**config.mk**
```make
export PLATFORM = asap7
export DESIGN_NAME = warp_done_tracker
export DESIGN_NICKNAME = d
export VERILOG_FILES = /design/src/rtl/warp_done_tracker.sv
export SDC_FILE = /design/constraint.sdc
export NUM_CORES = 1
export LEC_CHECK = 0
export BUFFER_PORTS_ARGS = -buffer_cell BUFx2_ASAP7_75t_R
export CAP_MARGIN = 20
export CORE_ASPECT_RATIO = 0.7
export CORE_MARGIN = 2
export CORE_UTILIZATION = 45
export CORNER = BC
export CTS_BUF_LIST = BUFx8_ASAP7_75t_R
export CTS_CLUSTER_DIAMETER = 10
export DETAILED_ROUTE_END_ITERATION = 6
export GPL_TIMING_DRIVEN = 1
export HOLD_SLACK_MARGIN = 8.0
export PLACE_DENSITY_LB_ADDON = 0.3
export SYNTH_ARGS = -nofsm -noshare
export SYNTH_HDL_FRONTEND = slang
export SYNTH_SLANG_ARGS = --single-unit
```
**constraint.sdc**
```tcl
# times in ps, capacitances in fF
create_clock -name clk_in -period 510 [get_ports clk_in]
set_input_delay 51 -clock clk_in [delete_from_list [all_inputs] [get_ports clk_in]]
set_output_delay 51 -clock clk_in [all_outputs]
set_load 1 [all_outputs]
```
**src/rtl/warp_done_tracker.sv**
```systemverilog
// warp_done_tracker: loads a block's unused-warp mask, records warp completions, raises block_done until acked
module warp_done_tracker #(
    parameter int NUM_WARPS = 32,
    parameter int WARP_ID_W = 5,
    parameter int CNT_W     = 6
) (
    input  logic                 clk_in,
    input  logic                 host_reset_n,
    input  logic                 start,
    input  logic [NUM_WARPS-1:0] warps_done_mask_in,
    input  logic                 warp_done_valid,
    input  logic [WARP_ID_W-1:0] warp_done_id,
    output logic                 warp_done_ready,
    output logic                 block_done,
    input  logic                 block_done_ack,
    output logic                 busy,
    output logic [NUM_WARPS-1:0] done_mask,
    output logic [CNT_W-1:0]     pending_cnt,
    output logic                 dup_err
);
    typedef enum logic [1:0] {IDLE, RUN, DONE} state_t;
    state_t state, state_nxt;
    logic [NUM_WARPS-1:0] mask_nxt;
    logic [CNT_W-1:0] cnt_nxt, zeros;
    logic err_nxt, hit;
    always_ff @(posedge clk_in) begin
        if (!host_reset_n) begin
            state       <= IDLE;
            done_mask   <= '0;
            pending_cnt <= '0;
            dup_err     <= 1'b0;
        end else begin
            state       <= state_nxt;
            done_mask   <= mask_nxt;
            pending_cnt <= cnt_nxt;
            dup_err     <= err_nxt;
        end
    end
    always_comb begin
        zeros = '0;
        for (int i = 0; i < NUM_WARPS; i++) zeros = zeros + CNT_W'(!warps_done_mask_in[i]);
        hit       = done_mask[warp_done_id];
        state_nxt = state;
        mask_nxt  = done_mask;
        cnt_nxt   = pending_cnt;
        err_nxt   = dup_err;
        case (state)
            IDLE: if (start) begin
                mask_nxt  = warps_done_mask_in;
                cnt_nxt   = zeros;
                err_nxt   = 1'b0;
                state_nxt = &warps_done_mask_in ? DONE : RUN;
            end
            RUN: if (warp_done_valid) begin
                // only a 0->1 transition touches the count, so it cannot underflow
                if (hit) err_nxt = 1'b1;
                else begin
                    mask_nxt  = done_mask | (NUM_WARPS'(1) << warp_done_id);
                    cnt_nxt   = pending_cnt - CNT_W'(1);
                    state_nxt = (pending_cnt == CNT_W'(1)) ? DONE : RUN;
                end
            end
            DONE: if (block_done_ack) begin
                state_nxt = IDLE;
                mask_nxt  = '0;
                cnt_nxt   = '0;
            end
            default: state_nxt = IDLE;
        endcase
    end
    assign warp_done_ready = (state == RUN);
    assign block_done      = (state == DONE);
    assign busy            = (state != IDLE);
endmodule
```
# Word level (Yosys, flattened, before mapping)

Cells that the tools add are included.

Output and inout port bits: 42
Flip-flop bits (word level): 41
Word-level logic and storage cells: 110

$add $sub $neg: 32
Reduce and logical (&&, ||, !) cells: 40
Bitwise logic cells: 1
Shift operators: 1
Multiplexer cells: 23
Equality and inequality tests: 8
Magnitude comparators: 1

Operators by type and width:

| cell                                                        | number |
|---|---|
| adder 6 x 1 -> 6 bit                                        | 26 |
| 2-to-1 mux 32 bit                                           | 4 |
| case mux 32 bit (3 select lines)                            | 1 |
| logical NOT 1 bit                                           | 32 |
| OR 32 bit                                                   | 1 |
| AND reduction 32 bit                                        | 1 |
| left shift 1 x 5 -> 32 bit (first input constant)           | 1 |
| 2-to-1 mux 6 bit                                            | 4 |
| case mux 6 bit (3 select lines)                             | 1 |
| 2-to-1 mux 2 bit                                            | 6 |
| AND reduction 4 bit                                         | 2 |
| adder 5 x 1 -> 6 bit                                        | 1 |
| == test 6 x 1 -> 1 bit (second input constant)              | 1 |
| less-than comparator 5 x 6 -> 1 bit (second input constant) | 1 |
| != test 2 bit (second input constant)                       | 3 |
| case mux 2 bit (3 select lines)                             | 1 |
| subtractor 6 x 1 -> 6 bit (second input constant)           | 1 |
| adder 4 x 1 -> 5 bit                                        | 1 |
| binary-select mux 1 bit (select 5 bit)                      | 1 |
| AND reduction 5 bit                                         | 1 |
| adder 3 x 1 -> 4 bit                                        | 1 |
| 2-to-1 mux 1 bit                                            | 4 |
| != test 2 x 1 -> 1 bit (second input constant)              | 2 |
| nonzero test 2 bit                                          | 2 |
| 7 further kinds                                             | 7 |

# Depth between registers and ports, before layout

Gate-level depths: netlist (run 1).

Depth after elaboration: 34
Gate-level depth with buffers: 17
Depth with buffers taken out: 17

# Worst setup path after synthesis (run 1)

No wires, ideal clock.

Path type: input port to flip-flop
Start point: input port warps_done_mask_in[1]
End point: register pending_cnt[2]
Buffers on the path: 0
Arrival time: 523.0 ps
Stages on the path: 16
Slack: -23.1 ps
Cell sequence: FAx1 > FAx1 > FAx1 > INVx1 > FAx1 > INVx1 > FAx1 > INVx1 > FAx1 > NAND2x1 > FAx1 > FAx1 > NOR2x1 > AO21x1 > AO221x1 > OA211x2

Word-level cells in the longest chain between the ends: 34

RTL lines:

| what                                | line | source |
|---|---|---|
| from (decl)                         | 10   | `input logic [NUM_WARPS-1:0] warps_done_mask_in,` |
| logical NOT 1 bit                   | 41   | `for (int i = 0; i < NUM_WARPS; i++) zeros = zeros + CNT_W'(!warps_done_mask_in[i]);` |
| adder 1 x 1 -> 2 bit                | 41   |  |
| adder 2 x 1 -> 3 bit                | 41   |  |
| adder 3 x 1 -> 4 bit                | 41   |  |
| adder 4 x 1 -> 5 bit                | 41   |  |
| adder 5 x 1 -> 6 bit                | 41   |  |
| adder 6 x 1 -> 6 bit (26 in series) | 41   |  |
| 2-to-1 mux 6 bit                    | 48   | `IDLE: if (start) begin` |
| case mux 6 bit (3 select lines)     | 47   | `case (state)` |
| to (signal assigned)                | 35   | `pending_cnt <= cnt_nxt;` |
| to (decl)                           | 18   | `output logic [CNT_W-1:0] pending_cnt,` |

No other way between the ends. The select of a mux whose other input is x is not followed.
A chain may end at the register's enable or synchronous reset.

# Worst setup path after layout (run 1)

Start point: input port warps_done_mask_in[17]
End point: register pending_cnt[2]

Word-level cells in the longest chain between the ends: 18

RTL lines:

| what                                | line |
|---|---|
| logical NOT 1 bit                   | 41 |
| adder 6 x 1 -> 6 bit (15 in series) | 41 |
| 2-to-1 mux 6 bit                    | 48 |
| case mux 6 bit (3 select lines)     | 47 |

No other way between the ends. The select of a mux whose other input is x is not followed.

==> insert_results.sql, run 1 <==
INSERT INTO impl_metrics (metric_group, metric, value, unit) VALUES
('final_layout', 'layoutNonFillerInstCount', '627', ''),
('cts', 'worstSkewPairLatency', '38', 'ps'),
('sta', 'finClkSkew', '2.68', 'ps'),
('sta', 'finalSetupViolations', '3', ''),
('setup_path', 'crit_arrival', '569', 'ps'),
('die', 'placeableCoreArea', '122', 'sq um'),
('cts', 'worst_setup_hold_path_clk_slew', '13', 'ps'),
('die', 'top_level_ports', '84', ''),
('die', 'die_width', '17.4', 'um'),
('cts', 'htree_num_levels', '2', ''),
('synthesis', 'post-synth-top-area-fraction', '21.3', '%'),
('synthesis', 'yosysSeqAreaShare', '21.3', '%'),
('final_layout', 'areaGrowthSynthToFinish', '15.2', '%'),
('detailed_routing', 'drt_pre_antenna_iters', '4', ''),
('power', 'leakage_power', '38.7', 'nW'),
('sta', 'final.hold.worst_slack', '37.9', 'ps'),
('setup_path', 'critical-path-slowest-cell', 'FAx1_ASAP7_75t_R', ''),
('grt', 'vias_in_the_first_global_route', '4600', ''),
('sta', 'number_of_pins_exceeding_their_max_slew_limit_in_the_final_report', '0', ''),
('synthesis', 'postSynthRegisterBits', '41', ''),
('power', 'power.net_switching', '0.393', 'mW'),
('cts', 'cts.sink_count', '41', ''),
('sta', 'fmax', '1880', 'MHz'),
('synthesis', 'synth_area', '56.2', 'sq um'),
('setup_path', 'endpoint_kind', 'register', ''),
('worst_hold_path', 'worstHoldPathType', 'primary input to register', ''),
('synthesis', 'syn_area_per_cell', '0.118', 'sq um'),
('final_layout', 'final_area', '64.7', 'sq um'),
('die', 'die_h', '13.3', 'um'),
('place', 'portBuffers', '83', ''),
('grt', 'm4_usage', '4.79', '%'),
('status', 'status', 'finished, violations left', ''),
('detailed_routing', 'drc_errors', '0', ''),
('setup_path', 'crit_top_cell', 'FAx1_ASAP7_75t_R', ''),
('job', 'cap_viol_max_count', '0', ''),
('sta', 'maxSlewHeadroom', '53.1', '%'),
('place', 'hpwl_dp', '1270', 'um'),
('synthesis', 'postSynth.asyncResetShare', '0', '%'),
('cts', 'buffer_cell_driving_the_clock_tree_root', 'BUFx8_ASAP7_75t_R', ''),
('final_layout', 'multi_input_comb_area', '36.2', 'sq um'),
('final_layout', 'final_core_utilization', '53.1', '%'),
('detailed_routing', 'drt_iter0_markers', '223', ''),
('grt', 'global_routing_usage_on_m3', '14.9', '%'),
('setup_path', 'worst-setup-path-type', 'primary input to register', ''),
('synthesis', 'ys_top_cells_by_area', 'DFFHQNx1_ASAP7_75t_R 21%, OA211x2_ASAP7_75t_R 17%, AO221x1_ASAP7_75t_R 9.6%', ''),
('sta', 'rsz0062_at_grt', 'true', ''),
('sta', 'worst_slack', '-22.7', 'ps'),
('power', 'internal_power', '0.593', 'mW'),
('final_layout', 'drive_gt1_share', '48.7', '%'),
('die', 'die_area', '232', 'sq um'),
('grt', 'grt_overflow', '0', ''),
('setup_path', 'timing.critical_path.required', '546', 'ps'),
('sta', 'fin_crit', '533', 'ps'),
('synthesis', 'synth_cells', '476', ''),
('die', 'initial_utilization', '46.1', '%'),
('power', 'clock_power_share', '9.7', '%'),
('sta', 'worstMarginPinSlew', '150', 'ps'),
('power', 'seq_power_share', '19.0', '%'),
('status', 'failed_checks', 'negative setup slack', ''),
('setup_path', 'cell_breakdown_of_the_critical_path', 'BUFx12f -> FAx1 -> FAx1 -> FAx1 -> INVx1 -> FAx1 -> INVx1 -> FAx1 -> INVx1 -> FAx1 -> BUFx3 -> NAND2x2 -> FAx1 -> FAx1 -> BUFx3 -> NOR2x1 -> AO21x1 -> AO221x1 -> OA211x2', ''),
('power', 'totalPowerFinal', '0.986', 'mW'),
('synthesis', 'synth_fp_nets', '542', ''),
('grt', 'grt_start_max_net_pins', '61', ''),
('sta', 'report.final.hold_viol_count', '0', ''),
('setup_path', 'path_max_fanout', '2', ''),
('detailed_routing', 'dr_vias', '5196', ''),
('detailed_routing', 'detail_route.wirelength', '1730', 'um'),
('place', 'dpl-instance-area', '62.8', 'sq um'),
('final_layout', 'diodes', '0', ''),
('setup_path', 'start_kind', 'primary input', ''),
('synthesis', 'synthMostInstantiatedCell', 'INVx1_ASAP7_75t_R', '');
what timing repair did:
| action | CTS | global route |
|---|---|---|
| setup buffers | 4 | 0 |
| gates cloned | 0 | 0 |
| gates resized for setup | 11 | 1 |
| hold buffers | 0 | 0 |
| endpoints found under the setup margin | 4 | 4 |
| pin swaps | 14 | 10 |
path summary, 6_finish.rpt:
path                                from                          end  slack (ps)  depth (start not counted)
hold / removal            block_done_ack        state[1]$_SDFFE_PN0P_          38                          3
setup / recovery  warps_done_mask_in[17]  pending_cnt[2]$_SDFFE_PN0P_         -23                         19
setup reg to reg   state[0]$_SDFFE_PN0P_    done_mask[3]$_SDFFE_PN0P_         159                          6
hold reg to reg     dup_err$_SDFFE_PN0P_         dup_err$_SDFFE_PN0P_          52                          2
cell families after synthesis:
| kind of cell | after synthesis | share of synthesized area, % |
|---|---|---|
| flip-flops | 41 | 21.3 |
| buffers and inverters | 139 | 14.4 |
| adder cells (fa/ha/maj) | 27 | 9.42 |
| XOR/XNOR | 10 | 2.86 |
| AO/OA/AOI/OAI | 178 | 38.8 |
| AND/OR/NAND/NOR | 81 | 13.2 |
critical path, delay by kind of cell:
kind | cells | cell delay, ps
AND/OR/NAND/NOR | 2 | 14
AO/OA/AOI/OAI | 3 | 64
buffers and inverters | 6 | 92
adder cells (fa/ha/maj) | 8 | 345
routing by layer:
metal  wire, um  vias up
M7            0        -
M6            2        0
M5           58        4
M4          342       55
M3          717      538
M2          604     2785
M1            -     1814
final cells by class:
cell class,count,share of cell area [%]
flip-flops and latches,41,18.5
clock buffers,5,1.35
multi-input cells,296,55.9
inverters,103,7.07
clock inverters,3,0.315
repair buffers,111,13.8
well taps,68,3.06
power by group through the flow:
stage | Clock (mW) | Sequential (mW) | Combinational (mW)
floorplan | 0 | 0.185 | 0.556
global placement | 0 | 0.190 | 0.642
detailed placement | 0 | 0.190 | 0.651
CTS | 0.0958 | 0.187 | 0.701
global route | 0.0994 | 0.188 | 0.732
finish | 0.0960 | 0.187 | 0.703
registers in the layout, indices dropped and copies added, names as in the netlist:
signal	count
done_mask	32
pending_cnt	6
state	2
dup_err	1
cells in the final DEF (no fill, tap or decap), drive strengths merged, types with 2 or more instances in the layout:
cell and n:
XNOR2 10, AOI21 7, FA 24, INV 106
OA211 80, AO221 37, AND3 9, OAI21 2
AO22 2, OR3 8, MAJ 3, OR2 6
AND4 11, AND5 5, AND2 12, OA21 31
AO21 9, AO32 2, NOR2 8, OA33 2
BUF 116, DFFHQN 41, AO31 4, NAND2 21
Power figures use the tool's default switching activity.
==> run 2, diff against run 1 <==
- HOLD_SLACK_MARGIN: 8.0 -> 15.0
- MAX_ROUTING_LAYER: not set -> M5
- clock period: 510 -> 590 ps (I/O delays scaled with it)
==> run 2 against run 1 <==
Effect of this change:
- the run now ends clean
- combinational power decreased by 22%
- cell count decreased by 4.0%
- setup slack improved by 63 ps
- final area decreased by 3.9%
- largest cell class unchanged
- die area unchanged
- clock-buffer cell count increased by 2
- clock power decreased by 2.4%
- non-clock buffer count decreased by 25
- power decreased by 19%
==> insert_results.sql, run 2 (synthesis results as in run 1) <==
INSERT INTO impl_metrics (metric_group, metric, value, unit) VALUES
('setup_path', 'crit_arrival', '585', 'ps'),
('final_layout', 'multi_input_comb_area', '36.1', 'sq um'),
('setup_path', 'worst-setup-path-type', 'primary input to register', ''),
('final_layout', 'num-fill-cells', '685', ''),
('power', 'leakage_power', '36.6', 'nW'),
('sta', 'final.setup.tns', '0', 'ps'),
('sta', 'report.final.hold_viol_count', '0', ''),
('die', 'placement_rows', '34', ''),
('detailed_routing', 'm4WireLength', '290', 'um'),
('setup_path', 'rr_startpoint', 'state[0]$_SDFFE_PN0P_', ''),
('final_layout', 'final_area', '62.2', 'sq um'),
('power', 'power.density', '12900', 'nW/um^2'),
('sta', 'fin_crit', '550', 'ps'),
('detailed_routing', 'detail_route.wirelength', '1700', 'um'),
('sta', 'fin_crit_sh', '93.2', '%'),
('place', 'placer_congestion_estimate', '0.671', ''),
('final_layout', 'mostFrequentLayoutCell', 'INVx1_ASAP7_75t_R', ''),
('worst_hold_path', 'worst_hold_path.num_cells', '3', ''),
('sta', 'rsz0062_at_grt', 'false', ''),
('setup_path', 'r2r_setup_slack', '222', 'ps'),
('grt', 'grt_start_max_net_pins', '71', ''),
('cts', 'cts_tree', 'done', ''),
('worst_hold_path', 'hold_end', 'state[1]$_SDFFE_PN0P_', ''),
('place', 'portBuffers', '83', ''),
('place', 'dpl-instance-area', '60.9', 'sq um'),
('cts', 'cts_inserted_buffers', '5', ''),
('detailed_routing', 'drt_iter0_markers', '197', ''),
('detailed_routing', 'dr_vias', '5066', ''),
('sta', 'number_of_pins_exceeding_their_max_slew_limit_in_the_final_report', '0', ''),
('final_layout', 'registers.top_by_ff_count', 'done_mask', ''),
('detailed_routing', 'via_per_inst', '8.42', ''),
('grt', 'grt_overflow', '0', ''),
('status', 'status', 'completed', ''),
('setup_path', 'rr_worst_depth', '5', ''),
('power', 'irDropWorstVdd', '4.14', 'mV'),
('final_layout', 'largest_register_ff_count', '32', ''),
('grt', 'vias_in_the_first_global_route', '4463', ''),
('setup_path', 'crit_path_start', 'warps_done_mask_in[1]', ''),
('setup_path', 'timing.critical_path.required', '625', 'ps'),
('die', 'top_level_ports', '84', ''),
('final_layout', 'reg.largest.list', 'done_mask: 32 flops, pending_cnt: 6 flops, state: 2 flops', ''),
('cts', 'buffer_cell_driving_the_clock_tree_root', 'BUFx8_ASAP7_75t_R', ''),
('detailed_routing', 'drt_pre_antenna_iters', '4', ''),
('sta', 'finClkSkew', '2.91', 'ps'),
('worst_hold_path', 'worstHoldPathType', 'primary input to register', ''),
('die', 'die_width', '17.4', 'um'),
('final_layout', 'areaGrowthSynthToFinish', '10.8', '%'),
('job', 'cap_viol_max_count', '0', ''),
('final_layout', 'final_nets', '599', ''),
('grt', 'first_pass_grt_wire_length', '2540', 'um'),
('detailed_routing', 'drc_errors', '0', ''),
('cts', 'worstSkewPairLatency', '38', 'ps'),
('setup_path', 'start_kind', 'primary input', ''),
('place', 'placed_cells_incl_taps', '594', ''),
('place', 'hpwl_dp', '1230', 'um'),
('die', 'initial_utilization', '46.1', '%'),
('cts', 'cts_buffer_depth', '2', ''),
('sta', 'worstMarginPinSlew', '202', 'ps'),
('detailed_routing', 'routedLengthm2', '651', 'um'),
('setup_path', 'endpoint_kind', 'register', ''),
('final_layout', 'final-seq-area', '12.0', 'sq um'),
('grt', 'global_route_usage_over_all_layers', '11.2', '%'),
('detailed_routing', 'antenna_violating_nets_post_route', '0', ''),
('sta', 'final.hold.worst_slack', '45.3', 'ps'),
('sta', 'fmax', '1820', 'MHz'),
('cts', 'postCtsResizedCells', '0', ''),
('sta', 'finalSetupViolations', '0', ''),
('cts', 'cts.sink_count', '41', ''),
('setup_path', 'path_max_fanout', '4', ''),
('cts', 'postCtsSetupBuffers', '0', ''),
('die', 'placeableCoreArea', '122', 'sq um'),
('cts', 'hold_buffers', '0', ''),
('cts', 'htree_num_levels', '2', ''),
('sta', 'maxSlewHeadroom', '37.0', '%'),
('detailed_routing', 'detailroute.wirelength.m3', '688', 'um'),
('worst_hold_path', 'timing.hold.worst.start', 'block_done_ack', ''),
('die', 'die_h', '13.3', 'um'),
('cts', 'worst_setup_hold_path_clk_slew', '13', 'ps'),
('final_layout', 'layoutNonFillerInstCount', '602', ''),
('final_layout', 'diodes', '0', ''),
('setup_path', 'endpoint_of_the_lowest_slack_register_to_register_path', 'done_mask[1]$_SDFFE_PN0P_', ''),
('die', 'die_area', '232', 'sq um'),
('final_layout', 'drive_gt1_share', '46.1', '%'),
('detailed_routing', 'wl_per_cell', '2.82', 'um'),
('final_layout', 'layout_common_cells', '100 x INVx1_ASAP7_75t_R, 83 x BUFx2_ASAP7_75t_R, 80 x OA211x2_ASAP7_75t_R', '');
## run 2: cell count changes in the layout (fill, tap and decap cells not counted)
cell / change
BUFx6f_ASAP7_75t_R: -1
NAND2x2_ASAP7_75t_R: -1
BUFx8_ASAP7_75t_R: +2
INVx3_ASAP7_75t_R: -2
BUFx2_ASAP7_75t_R: +3
NAND2x1_ASAP7_75t_R: +1
BUFx12f_ASAP7_75t_R: -2
BUFx3_ASAP7_75t_R: -25
## run 2: worst max path at each step
stage | endpoint | slack (ps)
2_1_floorplan | pending_cnt[2]$_SDFFE_PN0P_ | 49
3_3_place_gp | pending_cnt[2]$_SDFFE_PN0P_ | 5
3_5_place_dp | pending_cnt[2]$_SDFFE_PN0P_ | -8
4_1_cts | pending_cnt[2]$_SDFFE_PN0P_ | 38
5_1_grt | pending_cnt[2]$_SDFFE_PN0P_ | 14
6_report | pending_cnt[2]$_SDFFE_PN0P_ | 40
## run 2: layer usage
| metal | share of wire (%) | GRT usage, % |
|---|---|---|
| M7 | 0 | - |
| M5 | 3.9 | 2.14 |
| M3 | 41 | 14.1 |
| M4 | 17 | 4.79 |
| M2 | 38 | 21.2 |
| M6 | 0 | - |
## run 2: critical path: stages
cell	delay, ps
BUFx2_ASAP7_75t_R	16
FAx1_ASAP7_75t_R	60
FAx1_ASAP7_75t_R	63
FAx1_ASAP7_75t_R	52
INVx1_ASAP7_75t_R	14
FAx1_ASAP7_75t_R	37
INVx1_ASAP7_75t_R	12
FAx1_ASAP7_75t_R	40
INVx1_ASAP7_75t_R	13
FAx1_ASAP7_75t_R	42
NAND2x1_ASAP7_75t_R	14
FAx1_ASAP7_75t_R	31
FAx1_ASAP7_75t_R	51
NOR2x1_ASAP7_75t_R	13
AO21x1_ASAP7_75t_R	19
AO221x1_ASAP7_75t_R	20
OA211x2_ASAP7_75t_R	26
## run 2: stage by stage
stage	power, mW	setup WS [ps]	util, %
after detailed placement	0.710	-7.73	50.0
after floorplan	0.641	48.9	-
after global routing	0.829	13.8	51.0
after CTS	0.802	38.4	51.0
after global placement	0.703	4.56	50.0
final	0.801	40.4	51.0
## run 2: final cells by class
| cell class | count | share of cell area [%] |
|---|---|---|
| well taps | 68 | 3.19 |
| clock inverters | 1 | 0.0937 |
| inverters | 103 | 7.36 |
| flip-flops and latches | 41 | 19.2 |
| multi-input cells | 296 | 58.0 |
| repair buffers | 86 | 10.1 |
| clock buffers | 7 | 1.97 |
## run 2: power by group
| part | internal, mW | leakage (nW) | switching [mW] |
|---|---|---|---|
| clock network | 0.0541 | 1.10 | 0.0396 |
| logic | 0.286 | 28.9 | 0.260 |
| registers | 0.141 | 6.61 | 0.0205 |
| total | 0.481 | 36.6 | 0.320 |
==> run 3, diff against run 2 <==
- HOLD_SLACK_MARGIN: 15.0 -> not set
- REMOVE_ABC_BUFFERS: not set -> 1
==> run 3 against run 2 <==
Effect of this change:
- die area unchanged
- clock skew down 0.42 ps
- maximum frequency down 1.4%
- via count down 0.53%
- clock-buffer cell count down 2
- largest power group unchanged
- highest routed layer unchanged
==> insert_results.sql, run 3 (synthesis results as in run 1) <==
INSERT INTO impl_metrics (metric_group, metric, value, unit) VALUES
('final_layout', 'reg.largest.list', 'done_mask: 32 flops, pending_cnt: 6 flops, state: 2 flops', ''),
('detailed_routing', 'drc_errors', '0', ''),
('final_layout', 'final_nets', '598', ''),
('power', 'power.density', '12700', 'nW/um^2'),
('grt', 'global_route_usage_over_all_layers', '10.6', '%'),
('detailed_routing', 'm4WireLength', '261', 'um'),
('setup_path', 'timing.critical_path.required', '620', 'ps'),
('setup_path', 'cp_num_cells', '18', ''),
('setup_path', 'crit_arrival', '587', 'ps'),
('die', 'die_area', '232', 'sq um'),
('power', 'leakage_power', '36.3', 'nW'),
('detailed_routing', 'detailroute.wirelength.m3', '681', 'um'),
('sta', 'finClkSkew', '2.50', 'ps'),
('grt', 'grt_overflow', '0', ''),
('setup_path', 'crit_top_cell', 'FAx1_ASAP7_75t_R', ''),
('final_layout', 'largest_register_ff_count', '32', ''),
('final_layout', 'final_area', '61.9', 'sq um'),
('sta', 'maxSlewHeadroom', '37.9', '%'),
('sta', 'report.final.hold_viol_count', '0', ''),
('place', 'placer_congestion_estimate', '0.748', ''),
('cts', 'hold_buffers', '0', ''),
('final_layout', 'areaGrowthSynthToFinish', '10.2', '%'),
('cts', 'postCtsSetupBuffers', '0', ''),
('sta', 'fin_crit_sh', '94.5', '%'),
('grt', 'first_pass_grt_wire_length', '2420', 'um'),
('place', 'hpwl_dp', '1200', 'um'),
('grt', 'grt_start_max_net_pins', '46', ''),
('setup_path', 'cell_breakdown_of_the_critical_path', 'BUFx2 -> FAx1 -> FAx1 -> FAx1 -> INVx1 -> FAx1 -> INVx1 -> FAx1 -> INVx1 -> FAx1 -> NAND2x1 -> FAx1 -> FAx1 -> XNOR2x2 -> XNOR2x2 -> AOI22x1 -> NOR2x1 -> OA21x2', ''),
('final_layout', 'mostFrequentLayoutCell', 'INVx1_ASAP7_75t_R', ''),
('setup_path', 'rr_worst_depth', '7', ''),
('setup_path', 'path_max_fanout', '4', ''),
('power', 'irDropWorstVdd', '4.81', 'mV'),
('detailed_routing', 'dr_vias', '5039', ''),
('setup_path', 'endpoint_kind', 'register', ''),
('setup_path', 'rr_startpoint', 'state[1]$_SDFFE_PN0P_', ''),
('worst_hold_path', 'worstHoldPathType', 'primary input to register', ''),
('final_layout', 'drive_gt1_share', '45.8', '%'),
('sta', 'number_of_pins_exceeding_their_max_slew_limit_in_the_final_report', '0', ''),
('cts', 'htree_num_levels', '2', ''),
('place', 'dpl-instance-area', '60.9', 'sq um'),
('cts', 'cts_buffer_depth', '2', ''),
('cts', 'buffer_cell_driving_the_clock_tree_root', 'BUFx8_ASAP7_75t_R', ''),
('status', 'status', 'completed', ''),
('cts', 'worst_setup_hold_path_clk_slew', '13', 'ps'),
('final_layout', 'layout_common_cells', '101 x INVx1_ASAP7_75t_R, 83 x BUFx2_ASAP7_75t_R, 80 x OA211x2_ASAP7_75t_R', ''),
('detailed_routing', 'drt_pre_antenna_iters', '4', ''),
('setup_path', 'endpoint_of_the_lowest_slack_register_to_register_path', 'done_mask[4]$_SDFFE_PN0P_', ''),
('final_layout', 'registers.top_by_ff_count', 'done_mask', ''),
('sta', 'fin_crit', '558', 'ps'),
('setup_path', 'critical-path-max-stage-delay', '64', 'ps'),
('cts', 'worstSkewPairLatency', '38', 'ps'),
('detailed_routing', 'detail_route.wirelength', '1620', 'um'),
('setup_path', 'worstSetupEndpoint', 'pending_cnt[3]$_SDFFE_PN0P_', ''),
('detailed_routing', 'wl_per_cell', '2.70', 'um'),
('sta', 'worstMarginPinSlew', '199', 'ps'),
('sta', 'fmax', '1790', 'MHz'),
('die', 'initial_utilization', '46.1', '%'),
('final_layout', 'diodes', '0', ''),
('detailed_routing', 'routedLengthm2', '579', 'um'),
('job', 'cap_viol_max_count', '0', ''),
('setup_path', 'crit_path_start', 'warps_done_mask_in[1]', ''),
('sta', 'finalSetupViolations', '0', ''),
('die', 'die_h', '13.3', 'um'),
('final_layout', 'num-fill-cells', '676', ''),
('place', 'portBuffers', '83', ''),
('die', 'top_level_ports', '84', ''),
('detailed_routing', 'drt_iter0_markers', '140', ''),
('cts', 'cts_tree', 'done', ''),
('setup_path', 'r2r_setup_slack', '204', 'ps'),
('die', 'placeableCoreArea', '122', 'sq um'),
('setup_path', 'start_kind', 'primary input', ''),
('setup_path', 'cpLargestDelayFamily', 'adder cells', ''),
('final_layout', 'multi_input_comb_area', '36.1', 'sq um'),
('final_layout', 'final-seq-area', '12.0', 'sq um'),
('die', 'placement_rows', '34', ''),
('setup_path', 'critical-path-slowest-cell', 'FAx1_ASAP7_75t_R', ''),
('detailed_routing', 'antenna_violating_nets_post_route', '0', ''),
('die', 'die_width', '17.4', 'um'),
('sta', 'final.setup.tns', '0', 'ps'),
('setup_path', 'crit_buf_inv', '4', ''),
('setup_path', 'worst-setup-path-type', 'primary input to register', ''),
('cts', 'cts.sink_count', '41', ''),
('cts', 'postCtsResizedCells', '0', ''),
('cts', 'cts_inserted_buffers', '5', ''),
('grt', 'vias_in_the_first_global_route', '4401', ''),
('sta', 'rsz0062_at_grt', 'false', ''),
('detailed_routing', 'via_per_inst', '8.38', '');
run 3: cell types whose count changed in the layout (fill, tap and decap cells not counted):
cell               delta
INVx1_ASAP7_75t_R     +1
BUFx3_ASAP7_75t_R     -1
INVx2_ASAP7_75t_R     +1
BUFx8_ASAP7_75t_R     -2
run 3: metrics by stage:
step | total power, mW | hold slack [ps] | std cells | utilization [%] | setup slack (ps)
3_5_place_dp | 0.704 | 51.9 | 593 | 49.9 | -8.47
3_3_place_gp | 0.700 | 51.6 | 593 | 49.9 | 4.13
2_1_floorplan | 0.621 | 52.5 | 440 | - | 43.6
6_report | 0.783 | 46.3 | 601 | 50.8 | 32.4
5_1_grt | 0.810 | 44.7 | 601 | 50.8 | 13.7
4_1_cts | 0.783 | 45.3 | 601 | 50.8 | 36.1
run 3: worst reg2reg max path, stage by stage, from the launching register on:
cell                  delay [ps]
DFFHQNx1_ASAP7_75t_R          90
BUFx3_ASAP7_75t_R             52
OA211x2_ASAP7_75t_R           48
AO21x1_ASAP7_75t_R            17
AO21x1_ASAP7_75t_R            17
AO31x2_ASAP7_75t_R            49
INVx4_ASAP7_75t_R             56
OA211x2_ASAP7_75t_R           51
run 3: area by class of cell:
type / instances / share of cell area, %
Inverter: 103 / 7.40
Sequential cell: 41 / 19.3
Clock buffer: 5 / 1.41
Multi-Input combinational cell: 296 / 58.4
Clock inverter: 3 / 0.259
Timing Repair Buffer: 85 / 10.1
Tap cell: 68 / 3.20
run 3: per-layer routing:
metal	track usage (%)	share of wire, %	up-vias
M1	-	-	1762
M2	19.5	36	2720
M3	14.2	42	486
M4	3.00	16	71
M5	3.38	6.2	0
M6	-	0	0
M7	-	0	-
run 3: worst min path at each step:
stage / startpoint / endpoint / slack (ps) / cells past startpoint
after floorplan: dup_err$_SDFFE_PN0P_ / dup_err$_SDFFE_PN0P_ / 53 / 2
after global placement: dup_err$_SDFFE_PN0P_ / dup_err$_SDFFE_PN0P_ / 52 / 2
after detailed placement: dup_err$_SDFFE_PN0P_ / dup_err$_SDFFE_PN0P_ / 52 / 2
after CTS: block_done_ack / state[1]$_SDFFE_PN0P_ / 45 / 3
after global routing: block_done_ack / state[1]$_SDFFE_PN0P_ / 45 / 3
final: block_done_ack / state[1]$_SDFFE_PN0P_ / 46 / 3
run 3: power breakdown:
part | total (mW) | internal, mW | switching, mW
logic | 0.542 | 0.285 | 0.257
registers | 0.161 | 0.141 | 0.0204
clock network | 0.0792 | 0.0400 | 0.0392
total | 0.783 | 0.466 | 0.317
